[src/rtl/nts_cookie_extractor_if.sv]
// 64-bit extension word stream from the RX parser into the cookie extractor.
interface nts_cookie_extractor_if;
    logic        valid;
    logic        first;
    logic        last;
    logic [63:0] data;
    logic        ready;

    modport master (output valid, output first, output last, output data, input ready);
    modport slave  (input valid, input first, input last, input data, output ready);
endinterface

[src/rtl/nts_cookie_extractor.sv]
// Parses a received NTS Cookie extension (header + 12 body words) and streams
// nonce/tag/C2S/S2C as indexed 32-bit words into the cookie handler, then starts unwrap.
module nts_cookie_extractor #(
    parameter logic [15:0] EXT_TAG = 16'h0204,
    parameter logic [15:0] EXT_LEN = 16'h0068
) (
    input  logic                  i_clk,
    input  logic                  i_areset_n,
    nts_cookie_extractor_if.slave ext,
    input  logic                  i_handler_busy,
    output logic [31:0]           o_key_id,
    output logic                  o_key_id_valid,
    output logic                  o_cookie_nonce,
    output logic                  o_cookie_tag,
    output logic                  o_cookie_c2s,
    output logic                  o_cookie_s2c,
    output logic [3:0]            o_cookie_word,
    output logic [31:0]           o_cookie_data,
    output logic                  o_op_unwrap,
    output logic                  o_error
);
    typedef enum logic [2:0] {IDLE, BODY_HI, BODY_LO, UNWRAP, DRAIN} state_t;

    state_t      state, state_nx;
    logic [3:0]  cnt, cnt_nx;
    logic        last_q, last_nx;
    logic [31:0] word_lo, word_lo_nx;
    logic [31:0] key_id_nx, data_nx;
    logic [3:0]  field_nx, word_nx;
    logic        key_vld_nx, unwrap_nx, error_nx;
    logic        ready, hdr_ok;

    // One-hot {nonce, tag, c2s, s2c} for body word n.
    function automatic logic [3:0] field_sel(input logic [3:0] n);
        if (n < 4'd2)      return 4'b1000;
        else if (n < 4'd4) return 4'b0100;
        else if (n < 4'd8) return 4'b0010;
        else               return 4'b0001;
    endfunction

    // Position of body word n within its field, counted in 64-bit pairs.
    function automatic logic [1:0] field_pair(input logic [3:0] n);
        return (n < 4'd4) ? {1'b0, n[0]} : n[1:0];
    endfunction

    assign hdr_ok    = (ext.data[63:48] == EXT_TAG) && (ext.data[47:32] == EXT_LEN);
    assign ext.ready = ready;

    always_comb begin
        ready = 1'b0;
        case (state)
            IDLE:           ready = !i_handler_busy;
            BODY_HI, DRAIN: ready = 1'b1;
            default:        ready = 1'b0;
        endcase
        ready = ready & i_areset_n;
    end

    always_comb begin
        state_nx   = state;
        cnt_nx     = cnt;
        last_nx    = last_q;
        word_lo_nx = word_lo;
        key_id_nx  = o_key_id;
        key_vld_nx = 1'b0;
        field_nx   = 4'b0000;
        word_nx    = o_cookie_word;
        data_nx    = o_cookie_data;
        unwrap_nx  = 1'b0;
        error_nx   = 1'b0;
        case (state)
            IDLE: begin
                if (ext.valid && ready && ext.first) begin
                    // A header that is also the last word cannot carry a body.
                    if (hdr_ok && !ext.last) begin
                        key_id_nx  = ext.data[31:0];
                        key_vld_nx = 1'b1;
                        cnt_nx     = 4'd0;
                        state_nx   = BODY_HI;
                    end else begin
                        error_nx = 1'b1;
                        state_nx = ext.last ? IDLE : DRAIN;
                    end
                end
            end
            BODY_HI: begin
                if (ext.valid) begin
                    if (ext.first) begin
                        error_nx = 1'b1;
                        state_nx = DRAIN;
                    end else begin
                        word_lo_nx = ext.data[31:0];
                        last_nx    = ext.last;
                        field_nx   = field_sel(cnt);
                        word_nx    = {1'b0, field_pair(cnt), 1'b0};
                        data_nx    = ext.data[63:32];
                        state_nx   = BODY_LO;
                    end
                end
            end
            BODY_LO: begin
                field_nx = field_sel(cnt);
                word_nx  = {1'b0, field_pair(cnt), 1'b1};
                data_nx  = word_lo;
                cnt_nx   = cnt + 4'd1;
                // Framing is judged once both halves of the word are out.
                if (cnt == 4'd11) begin
                    if (last_q) begin
                        state_nx = UNWRAP;
                    end else begin
                        error_nx = 1'b1;
                        state_nx = DRAIN;
                    end
                end else if (last_q) begin
                    error_nx = 1'b1;
                    state_nx = IDLE;
                end else begin
                    state_nx = BODY_HI;
                end
            end
            UNWRAP: begin
                if (!i_handler_busy) begin
                    unwrap_nx = 1'b1;
                    state_nx  = IDLE;
                end
            end
            DRAIN: begin
                if (ext.valid && ext.last) state_nx = IDLE;
            end
            default: state_nx = IDLE;
        endcase
    end

    always_ff @(posedge i_clk or negedge i_areset_n) begin
        if (!i_areset_n) begin
            state          <= IDLE;
            cnt            <= 4'd0;
            last_q         <= 1'b0;
            o_key_id       <= 32'd0;
            o_key_id_valid <= 1'b0;
            o_cookie_nonce <= 1'b0;
            o_cookie_tag   <= 1'b0;
            o_cookie_c2s   <= 1'b0;
            o_cookie_s2c   <= 1'b0;
            o_cookie_word  <= 4'd0;
            o_cookie_data  <= 32'd0;
            o_op_unwrap    <= 1'b0;
            o_error        <= 1'b0;
        end else begin
            state          <= state_nx;
            cnt            <= cnt_nx;
            last_q         <= last_nx;
            o_key_id       <= key_id_nx;
            o_key_id_valid <= key_vld_nx;
            o_cookie_nonce <= field_nx[3];
            o_cookie_tag   <= field_nx[2];
            o_cookie_c2s   <= field_nx[1];
            o_cookie_s2c   <= field_nx[0];
            o_cookie_word  <= word_nx;
            o_cookie_data  <= data_nx;
            o_op_unwrap    <= unwrap_nx;
            o_error        <= error_nx;
        end
    end

    always_ff @(posedge i_clk) begin
        word_lo <= word_lo_nx;
    end
endmodule

[src/flat_wrapper.sv]
// flat-port wrapper written by rule: the top's interface ports become plain ports
module nts_cookie_extractor_flat 
#(
    parameter logic [15:0] EXT_TAG = 16'h0204,
    parameter logic [15:0] EXT_LEN = 16'h0068
)
  (i_clk, i_areset_n, i_handler_busy, o_key_id, o_key_id_valid, o_cookie_nonce, o_cookie_tag, o_cookie_c2s, o_cookie_s2c, o_cookie_word, o_cookie_data, o_op_unwrap, o_error, ext_valid, ext_first, ext_last, ext_data, ext_ready);
  nts_cookie_extractor_if ext_i ();
  input  logic i_clk;
  input  logic i_areset_n;
  input  logic i_handler_busy;
  output logic [31:0] o_key_id;
  output logic o_key_id_valid;
  output logic o_cookie_nonce;
  output logic o_cookie_tag;
  output logic o_cookie_c2s;
  output logic o_cookie_s2c;
  output logic [3:0] o_cookie_word;
  output logic [31:0] o_cookie_data;
  output logic o_op_unwrap;
  output logic o_error;
  input wire logic [$bits(ext_i.valid)-1:0] ext_valid;
  input wire logic [$bits(ext_i.first)-1:0] ext_first;
  input wire logic [$bits(ext_i.last)-1:0] ext_last;
  input wire logic [$bits(ext_i.data)-1:0] ext_data;
  output wire logic [$bits(ext_i.ready)-1:0] ext_ready;
  assign ext_i.valid = ext_valid;
  assign ext_i.first = ext_first;
  assign ext_i.last = ext_last;
  assign ext_i.data = ext_data;
  assign ext_ready = ext_i.ready;
  nts_cookie_extractor #(.EXT_TAG(EXT_TAG), .EXT_LEN(EXT_LEN)) u_core (.i_clk(i_clk), .i_areset_n(i_areset_n), .ext(ext_i), .i_handler_busy(i_handler_busy), .o_key_id(o_key_id), .o_key_id_valid(o_key_id_valid), .o_cookie_nonce(o_cookie_nonce), .o_cookie_tag(o_cookie_tag), .o_cookie_c2s(o_cookie_c2s), .o_cookie_s2c(o_cookie_s2c), .o_cookie_word(o_cookie_word), .o_cookie_data(o_cookie_data), .o_op_unwrap(o_op_unwrap), .o_error(o_error));
endmodule
[config.mk]
export PLATFORM = asap7
export DESIGN_NAME = nts_cookie_extractor_flat
export DESIGN_NICKNAME = d
export VERILOG_FILES = /design/src/rtl/nts_cookie_extractor_if.sv /design/src/rtl/nts_cookie_extractor.sv /design/src/flat_wrapper.sv
export SDC_FILE = /design/constraint.sdc
export NUM_CORES = 1
export LEC_CHECK = 0
export ABC_AREA = 1
export BUFFER_PORTS_ARGS = -buffer_cell BUFx2_ASAP7_75t_R
export CORE_UTILIZATION = 42
export CORNER = BC
export DETAILED_ROUTE_END_ITERATION = 8
export GPL_TIMING_DRIVEN = 0
export PLACE_DENSITY = 0.65
export SLEW_MARGIN = 20
export SYNTH_ARGS = -nofsm -noshare
export SYNTH_HDL_FRONTEND = slang
export SYNTH_SLANG_ARGS = --single-unit
[constraint.sdc]
# times in ps, capacitances in fF
create_clock -name i_clk -period 320 [get_ports i_clk]
set_input_delay 64 -clock i_clk [delete_from_list [all_inputs] [get_ports i_clk]]
set_output_delay 64 -clock i_clk [all_outputs]
set_load 5 [all_outputs]
==> results of run 1 <==
-- per-layer routing --
metal / track usage [%] / share of wire [%]
M6: 0 / 0
M2: 21.1 / 41
M7: 0 / 0
M3: 16.0 / 44
M5: 3.12 / 5.1
M4: 3.49 / 9.9
-- critical path: stages, from the launching register on --
cell and delay (ps):
DFFASRHQNx1_ASAP7_75t_R 61, INVx4_ASAP7_75t_R 12, OR3x1_ASAP7_75t_R 29, AOI21x1_ASAP7_75t_R 23, BUFx2_ASAP7_75t_R 26
-- power by group through the flow --
stage,sequential (mW),combinational [mW],clock (mW)
after CTS,0.894,0.990,0.721
after detailed placement,0.904,0.986,0
final,0.893,0.983,0.714
after floorplan,0.886,0.796,0
after global routing,0.905,1.03,0.741
after global placement,0.903,0.979,0
-- per-stage QoR --
step,std cells,instance area [µm²],hold slack (ps),setup TNS [ps]
finish,1010,112,14.8,0
global route,1010,112,14.5,0
CTS,1010,112,16.3,0
detailed placement,980,106,44.4,0
global placement,978,106,44.0,-531
floorplan,728,92.1,45.0,0
-- logic make-up after synthesis --
kind of cell,Yosys count,share of synthesized area (%)
simple gates,238,27.7
compound gates,158,17.4
buf+inv,135,9.20
flops,114,45.6
other cells,2,0.0987
-- how the worst max path moves through the flow --
| stage | from | endpoint | slack, ps | depth (start not counted) |
|---|---|---|---|---|
| after floorplan | ext_data[50] | u_core.o_key_id[10] | 109 | 10 |
| after detailed placement | i_areset_n | u_core.o_key_id[18] | 56 | 7 |
| final | u_core.state[2] | ext_ready | 42 | 4 |
| after global routing | u_core.state[2] | ext_ready | 34 | 4 |
| after global placement | i_areset_n | u_core.o_key_id[14] | -20 | 6 |
| after CTS | u_core.state[2] | ext_ready | 42 | 4 |
-- sequential cells by signal, indices dropped and copies added (netlist names) --
name                   count
u_core.cnt                 4
u_core.last_q              1
u_core.o_cookie_c2s        1
u_core.o_cookie_data      32
u_core.o_cookie_nonce      1
u_core.o_cookie_s2c        1
u_core.o_cookie_tag        1
u_core.o_cookie_word       3
u_core.o_error             1
u_core.o_key_id           32
u_core.o_key_id_valid      1
u_core.o_op_unwrap         1
u_core.state               3
u_core.word_lo            32
-- layout make-up --
cell class / count / area (µm²) / share of cell area, %
sequential: 114 / 40.4 / 36.0
multi-input combinational: 396 / 39.9 / 35.6
timing repair buffer: 146 / 11.1 / 9.93
clock buffer: 30 / 5.83 / 5.20
inverter: 99 / 4.45 / 3.96
buffer: 36 / 3.70 / 3.30
tie: 83 / 3.63 / 3.24
tap: 106 / 3.09 / 2.75
-- cell usage in the layout (no fill, tap or decap), drive strengths merged --
cell       synthesis  routed
OA21               1       1
OR4                3       3
AOI211             1       1
DFFHQN            32      32
INV               99      99
NOR3               4       4
BUF               36     212
TIELO              1       1
OAI21             42      42
AND4               3       3
OA22               1       1
TIEHI              1      82
NAND2             49      49
NAND3             40      40
AND2               6       6
OR2                1       1
OR3                2       2
AOI21              8       8
NOR2             124     124
AO21             105     105
AND3               6       6
DFFASRHQN         82      82
==> results, run 1 <==
- The flow ran to the end, and the final reports show no timing, DRC or antenna violations.
- The maximum fanout count along the critical path is 6.
- The worst path in the final design needs a cycle of 278 ps, including I/O delays and setup.
- The count of input and output buffers is 144.
- The async set or reset register ratio after synthesis is 71.9%.
- Counting the buffers created by CTS gives 17.
- The number of max-slew violations in the final report came to 0.
- In the routed design, unresolved DRC markers number 0.
- Summed over its instances, the top area cell type makes up 35.1% of the synthesized netlist area.
- Net switching is 35.8% of the power.
- The startpoint of the most critical register-to-register path is u_core.state[2].
- Detailed routing inserted a total of 6191 vias.
- The cell area power density is 23100 nW/µm².
- Max-cap violations in this run came to 0.
- STA classifies the critical path endpoint as a primary output.
- The most used flip-flop cell after synthesis is DFFASRHQNx1_ASAP7_75t_R.
- Buffers added to address setup during post-CTS repair amount to 0.
- The congestion estimate from routability-driven global placement came to 0.550.
- The floorplan die area is 273 µm².
- Gates resized during post-CTS repair numbered 0.
- Setup repair after global routing left no endpoint under its margin.
- The H-tree level count is 4.
- The repair_antennas step left the layout with diodes totalling 0.
- No sink is reached through more buffers than the 2 on the longest clock path.
- The clock share of power is 27.6%.
- The count of boundary I/O pins is 146.
- The starting density of the core is 42.8%.
- The die is 16.5 µm wide.
- The routed length on M2 is 776 µm.
- The worst reg-to-reg path cell count is 7.
- The buffer type at the clock tree root is BUFx4_ASAP7_75t_R.
- STA classifies the critical path startpoint as a flip-flop.
- For this run, the top clock speed supported by timing is 3.59 GHz.
- The slack of the worst reg-to-reg path is 93 ps.
- The pre-antenna-repair detailed-routing pass consisted of 4 iterations.
- Setup violations remaining at the end of the flow were counted as 0.
- The die extent in y is 16.5 µm.
- Detailed routing placed a total of 190 µm of wire on M4.
- The number of cell rows is 53.
- The average instance in the mapped netlist occupies 0.137 µm².
- After synthesis, the most frequently instantiated cells are NOR2x1_ASAP7_75t_R, AO21x1_ASAP7_75t_R, INVx1_ASAP7_75t_R, DFFASRHQNx1_ASAP7_75t_R, NAND2x1_ASAP7_75t_R.
- The synthesis-stage register bit count is 114.
- The clock tree from TritonCTS is built.
- The share of the yosys chip area belonging to registers is 45.6%.
- The cell with the most instances after synthesis is NOR2x1_ASAP7_75t_R.
- The filler cells instantiated in the layout total 1208.
- The final layout contains routed wiring with a total length of 1910 µm.
- The standby leakage power is 58.0 nW.
- The routed design uses 848 µm of M3 wire.
- The type of the worst min-delay path is input pin to async pin.
- Data on the critical path is required at its endpoint by 256 ps.
- Sorting the synthesized cells by area gives the leading types as DFFASRHQNx1_ASAP7_75t_R, NOR2x1_ASAP7_75t_R, DFFHQNx1_ASAP7_75t_R.
- The number of buffers inserted by hold repair at cts is 0.
- The area growth from synthesis to final layout is 26.6%.
- The endpoint of the worst-slack reg-to-reg timing path is u_core.o_cookie_nonce.
- Dividing the detail-routed wire length by the instance count gives 1.89 µm.
- The count of yosys warnings during synthesis is 1.
- The total count of hold-check failures in the final report is 0.
- The number of global-route vias before repair is 5921.
- The count of nets left with antenna violations after detail routing is 0.
- The portion of total power attributed to combinational logic is 37.9%.
- The pre-CTS setup slack is 56.0 ps.
- Cells fill 54.2% of the core in the end.
- The worst pin sits at a relative slew slack of 67.1%.
- The core box area is 207 µm².
- For the pin with the worst max-slew slack, the measured transition is 105 ps.
- Data on the critical path arrives at its endpoint at 214 ps.
- The count of different cell masters after synthesis is 32.
- The startpoint-to-endpoint class of the critical path is flip-flop to primary output.
- In this run, the number of DRC markers left after iteration 0 of detailed routing was 77.
- Once routing completed, OpenROAD measured the worst setup slack at 41.6 ps.
- Dividing the detail-routed via count by the number of cells gives 6.13.
- The clock edge transition at the registers on the reported setup and hold paths is 10 ps.
- Cells with a size suffix above 1 make up 25.7% of the layout.
- The half-perimeter wire length after placement is 1550 µm.
- The clock reaches the later pin of the worst-skew pair after 61 ps.
- The internal power component is 1.66 mW.
- The portion of total power attributed to sequential cells is 34.5%.
- The clock sink total is 114.
- The overall fraction of global-route tracks in use is 8.83%.
- The leftover overflow at the end of global routing is 0.
- The final setup skew is 3.78 ps.
- Across the VDD grid, the largest voltage drop is 0.00655 V.
- The cell area that synthesis handed to floorplanning was 88.6 µm².
- At the end of the flow, the number of nets in the layout was 963.
- The pin count of the biggest net entering global routing is 33.
- The net switching power is 0.928 mW.
- Summing internal, switching and leakage power gives 2.59 mW.
- DFFASRHQNx1_ASAP7_75t_R takes more of the synthesized area than any other cell.
- The worst path uses 87.0% of the clock period.
- The number of standard cells after synthesis is 647.
- The global-route wire length before repair is 2950 µm.
Power figures use the tool's default switching activity.
==> run 2, diff against run 1 <==
CAP_MARGIN = 20   (was default)
CORE_UTILIZATION = 55   (was 42)
CTS_BUF_LIST = BUFx4_ASAP7_75t_R   (was default)
PLACE_DENSITY = 0.81   (was 0.65)
==> run 2 against run 1 <==
Against the previous run: core utilization increased by 15 points; sequential cell count stayed put; worst hold slack improved by 12 ps; critical path type is now input pin to primary output; highest routed layer unchanged.
==> results, run 2 (same netlist as run 1, synthesis figures left out) <==
- The run finished with clean final reports.
- The fraction of final layout cells sized beyond drive strength 1 is 25.2%.
- The max-cap check violation count is 0.
- The fraction of the cycle the final worst path needs is 85.9%.
- Leaving out fill and tap cells, the most frequent cell in the layout is BUFx2_ASAP7_75t_R.
- The min-delay analysis places its worst path in the category input pin to async pin.
- The core occupancy in the finished layout is 69.1%.
- The highest achievable clock rate is 3.64 GHz.
- The number of buffers inserted by hold repair at cts is 0.
- The number of max-slew violations in the final report is 0.
- Wires add up to 1830 µm.
- The standby leakage power is 54.2 nW.
- The total via count in the routed design is 6352.
- Power spread over the standard cell area amounts to 20300 nW/µm².
- Entering global routing, the biggest net connects 33 pins.
- Subtracting the final worst setup slack from the clock period gives 275 ps.
- The actual slew at the worst max-slew pin is 113 ps.
- The later-pin clock latency in the skew report is 53 ps.
- STA classifies the critical path startpoint as an input pin.
- The pre-CTS setup slack is 46.7 ps.
- The floorplan step set the die width to 14.7 µm.
- At the worst endpoint, the arrival time is 211 ps.
- The largest registers in the layout are u_core.o_cookie_data (32), u_core.o_key_id (32), u_core.word_lo (32).
- The total M4 wirelength after detailed routing is 253 µm.
- In this run the standard cell core region covers 157 µm².
- Dividing the detail-routed wire length by the instance count gives 1.84 µm.
- Setup violations remaining at the end of the flow were counted as 0.
- For this design the top-level I/O count stands at 146.
- Setup repair after global routing left no endpoint under its margin.
- Gates resized during post-CTS repair numbered 0.
- In the final design database the tool counted 963 nets.
- The minimum setup slack in the final design is 45.0 ps.
- TritonCTS built the clock tree.
- STA classifies the critical path endpoint as a primary output.
- Along the worst path, the maximum fanout reaches 32.
- Headroom to the max-slew limit came out at 64.6%.
- The total area of multi-input combinational cells is 39.9 µm².
- The clock sink total is 114.
- The routed length on M2 is 632 µm.
- For this configuration, the core starts out at a cell density of 56.5%.
- The number of diodes added for antenna fixing is 0.
- The routability-driven placement congestion ratio is 0.568.
- Buffers inserted during clock tree synthesis total 17.
- Fill cells in the final layout number 841.
- Detailed placement finished with a half-perimeter wire length of 1500 µm.
- The count of routing violations after the opening detailed-route iteration is 135.
- In this run the post-CTS setup repair buffer count came out at 0.
- In the layout the commonest cells are BUFx2_ASAP7_75t_R, NOR2x1_ASAP7_75t_R, AO21x1_ASAP7_75t_R, INVx1_ASAP7_75t_R.
- The number of cell rows is 46.
- The area used by sequential logic in the layout is 40.4 µm².
- The area growth from synthesis to final layout is 22.3%.
- The clock edge transition at the registers on the reported setup and hold paths is 14 ps.
- The cell area reported after detailed placement is 106 µm².
- The total DRC errors in the routed layout is 0.
- The number of global-route vias before repair came to 6025.
- After routing the design area is 108 µm².
- For this run, the detailed router's first-pass iteration total came to 3.
- By startpoint and endpoint, the worst setup path is classified as input pin to primary output.
- The via-per-instance ratio is 6.38.
- The data required time at the worst endpoint is 256 ps.
- Summed over all nets, wire length on M3 after detailed routing comes to 856 µm.
- Summed over all layers, the global routing overflow is 0.
- The die covers 216 µm².
- In this run the clock root is driven by a BUFx4_ASAP7_75t_R.
- Total power for the finished layout comes to 2.21 mW.
- The overall fraction of global-route tracks in use is 10.7%.
- The first global-routing pass estimated 2880 µm of wire.
- Input and output buffers added on the ports amount to 144.
- The H-tree level count is 4.
- The die extent in y is 14.7 µm.
- The count of nets left with antenna violations after detail routing is 0.
- The final setup skew is 3.25 ps.
- The clock passes through at most 2 buffers.
- The worst vdd rail ir drop is 0.00555 V.
- The total count of hold-check failures in the final report was 0.
-- run 2: critical path: stages --
cell and delay, ps:
BUFx2_ASAP7_75t_R 46, BUFx16f_ASAP7_75t_R 31, INVx1_ASAP7_75t_R 12, AOI21x1_ASAP7_75t_R 22, BUFx2_ASAP7_75t_R 26
-- run 2: layout make-up --
class | count | share of cell area, %
Timing Repair Buffer | 146 | 10.2
Clock buffer | 18 | 1.69
Inverter | 99 | 4.10
Clock inverter | 12 | 0.592
Sequential cell | 114 | 37.3
Buffer | 36 | 3.42
Multi-Input combinational cell | 396 | 36.9
Tap cell | 92 | 2.48
Tie cell | 83 | 3.35
-- run 2: worst paths after layout --
kind                                     start                        to  slack (ps)  cells past startpoint
setup / recovery                    i_areset_n                 ext_ready          45                      5
hold / removal                      i_areset_n       u_core.o_key_id[28]          27                      1
setup reg to reg               u_core.state[2]       u_core.o_cookie_tag          93                      7
hold reg to reg            u_core.o_key_id[14]       u_core.o_key_id[14]          45                      3
max in group asynchronous           i_areset_n  u_core.o_cookie_data[17]         198                      3
min in group i_clk                ext_data[16]        u_core.word_lo[16]          27                      2
-- run 2: through the flow --
step	setup TNS (ps)	std cells	hold slack, ps
after floorplan	0	728	45.0
after global placement	-94.7	964	44.1
after detailed placement	0	966	45.0
after CTS	0	996	25.2
after global routing	0	996	23.4
final	0	996	26.5
-- run 2: per-layer routing --
| layer | global-route usage, % | share of wire, % | vias up |
|---|---|---|---|
| M4 | 3.85 | 14 | 98 |
| M7 | 0 | 0 | - |
| M6 | 0 | 0 | 0 |
| M3 | 20.5 | 47 | 469 |
| M2 | 24.4 | 34 | 3341 |
| M5 | 3.92 | 5.0 | 0 |
| M1 | - | - | 2444 |
-- run 2: power by group --
group	internal [mW]	total [mW]	leakage (nW)	switching [mW]
sequential	0.736	0.894	13.7	0.158
combinational	0.423	0.981	38.8	0.557
clock	0.143	0.331	1.70	0.188
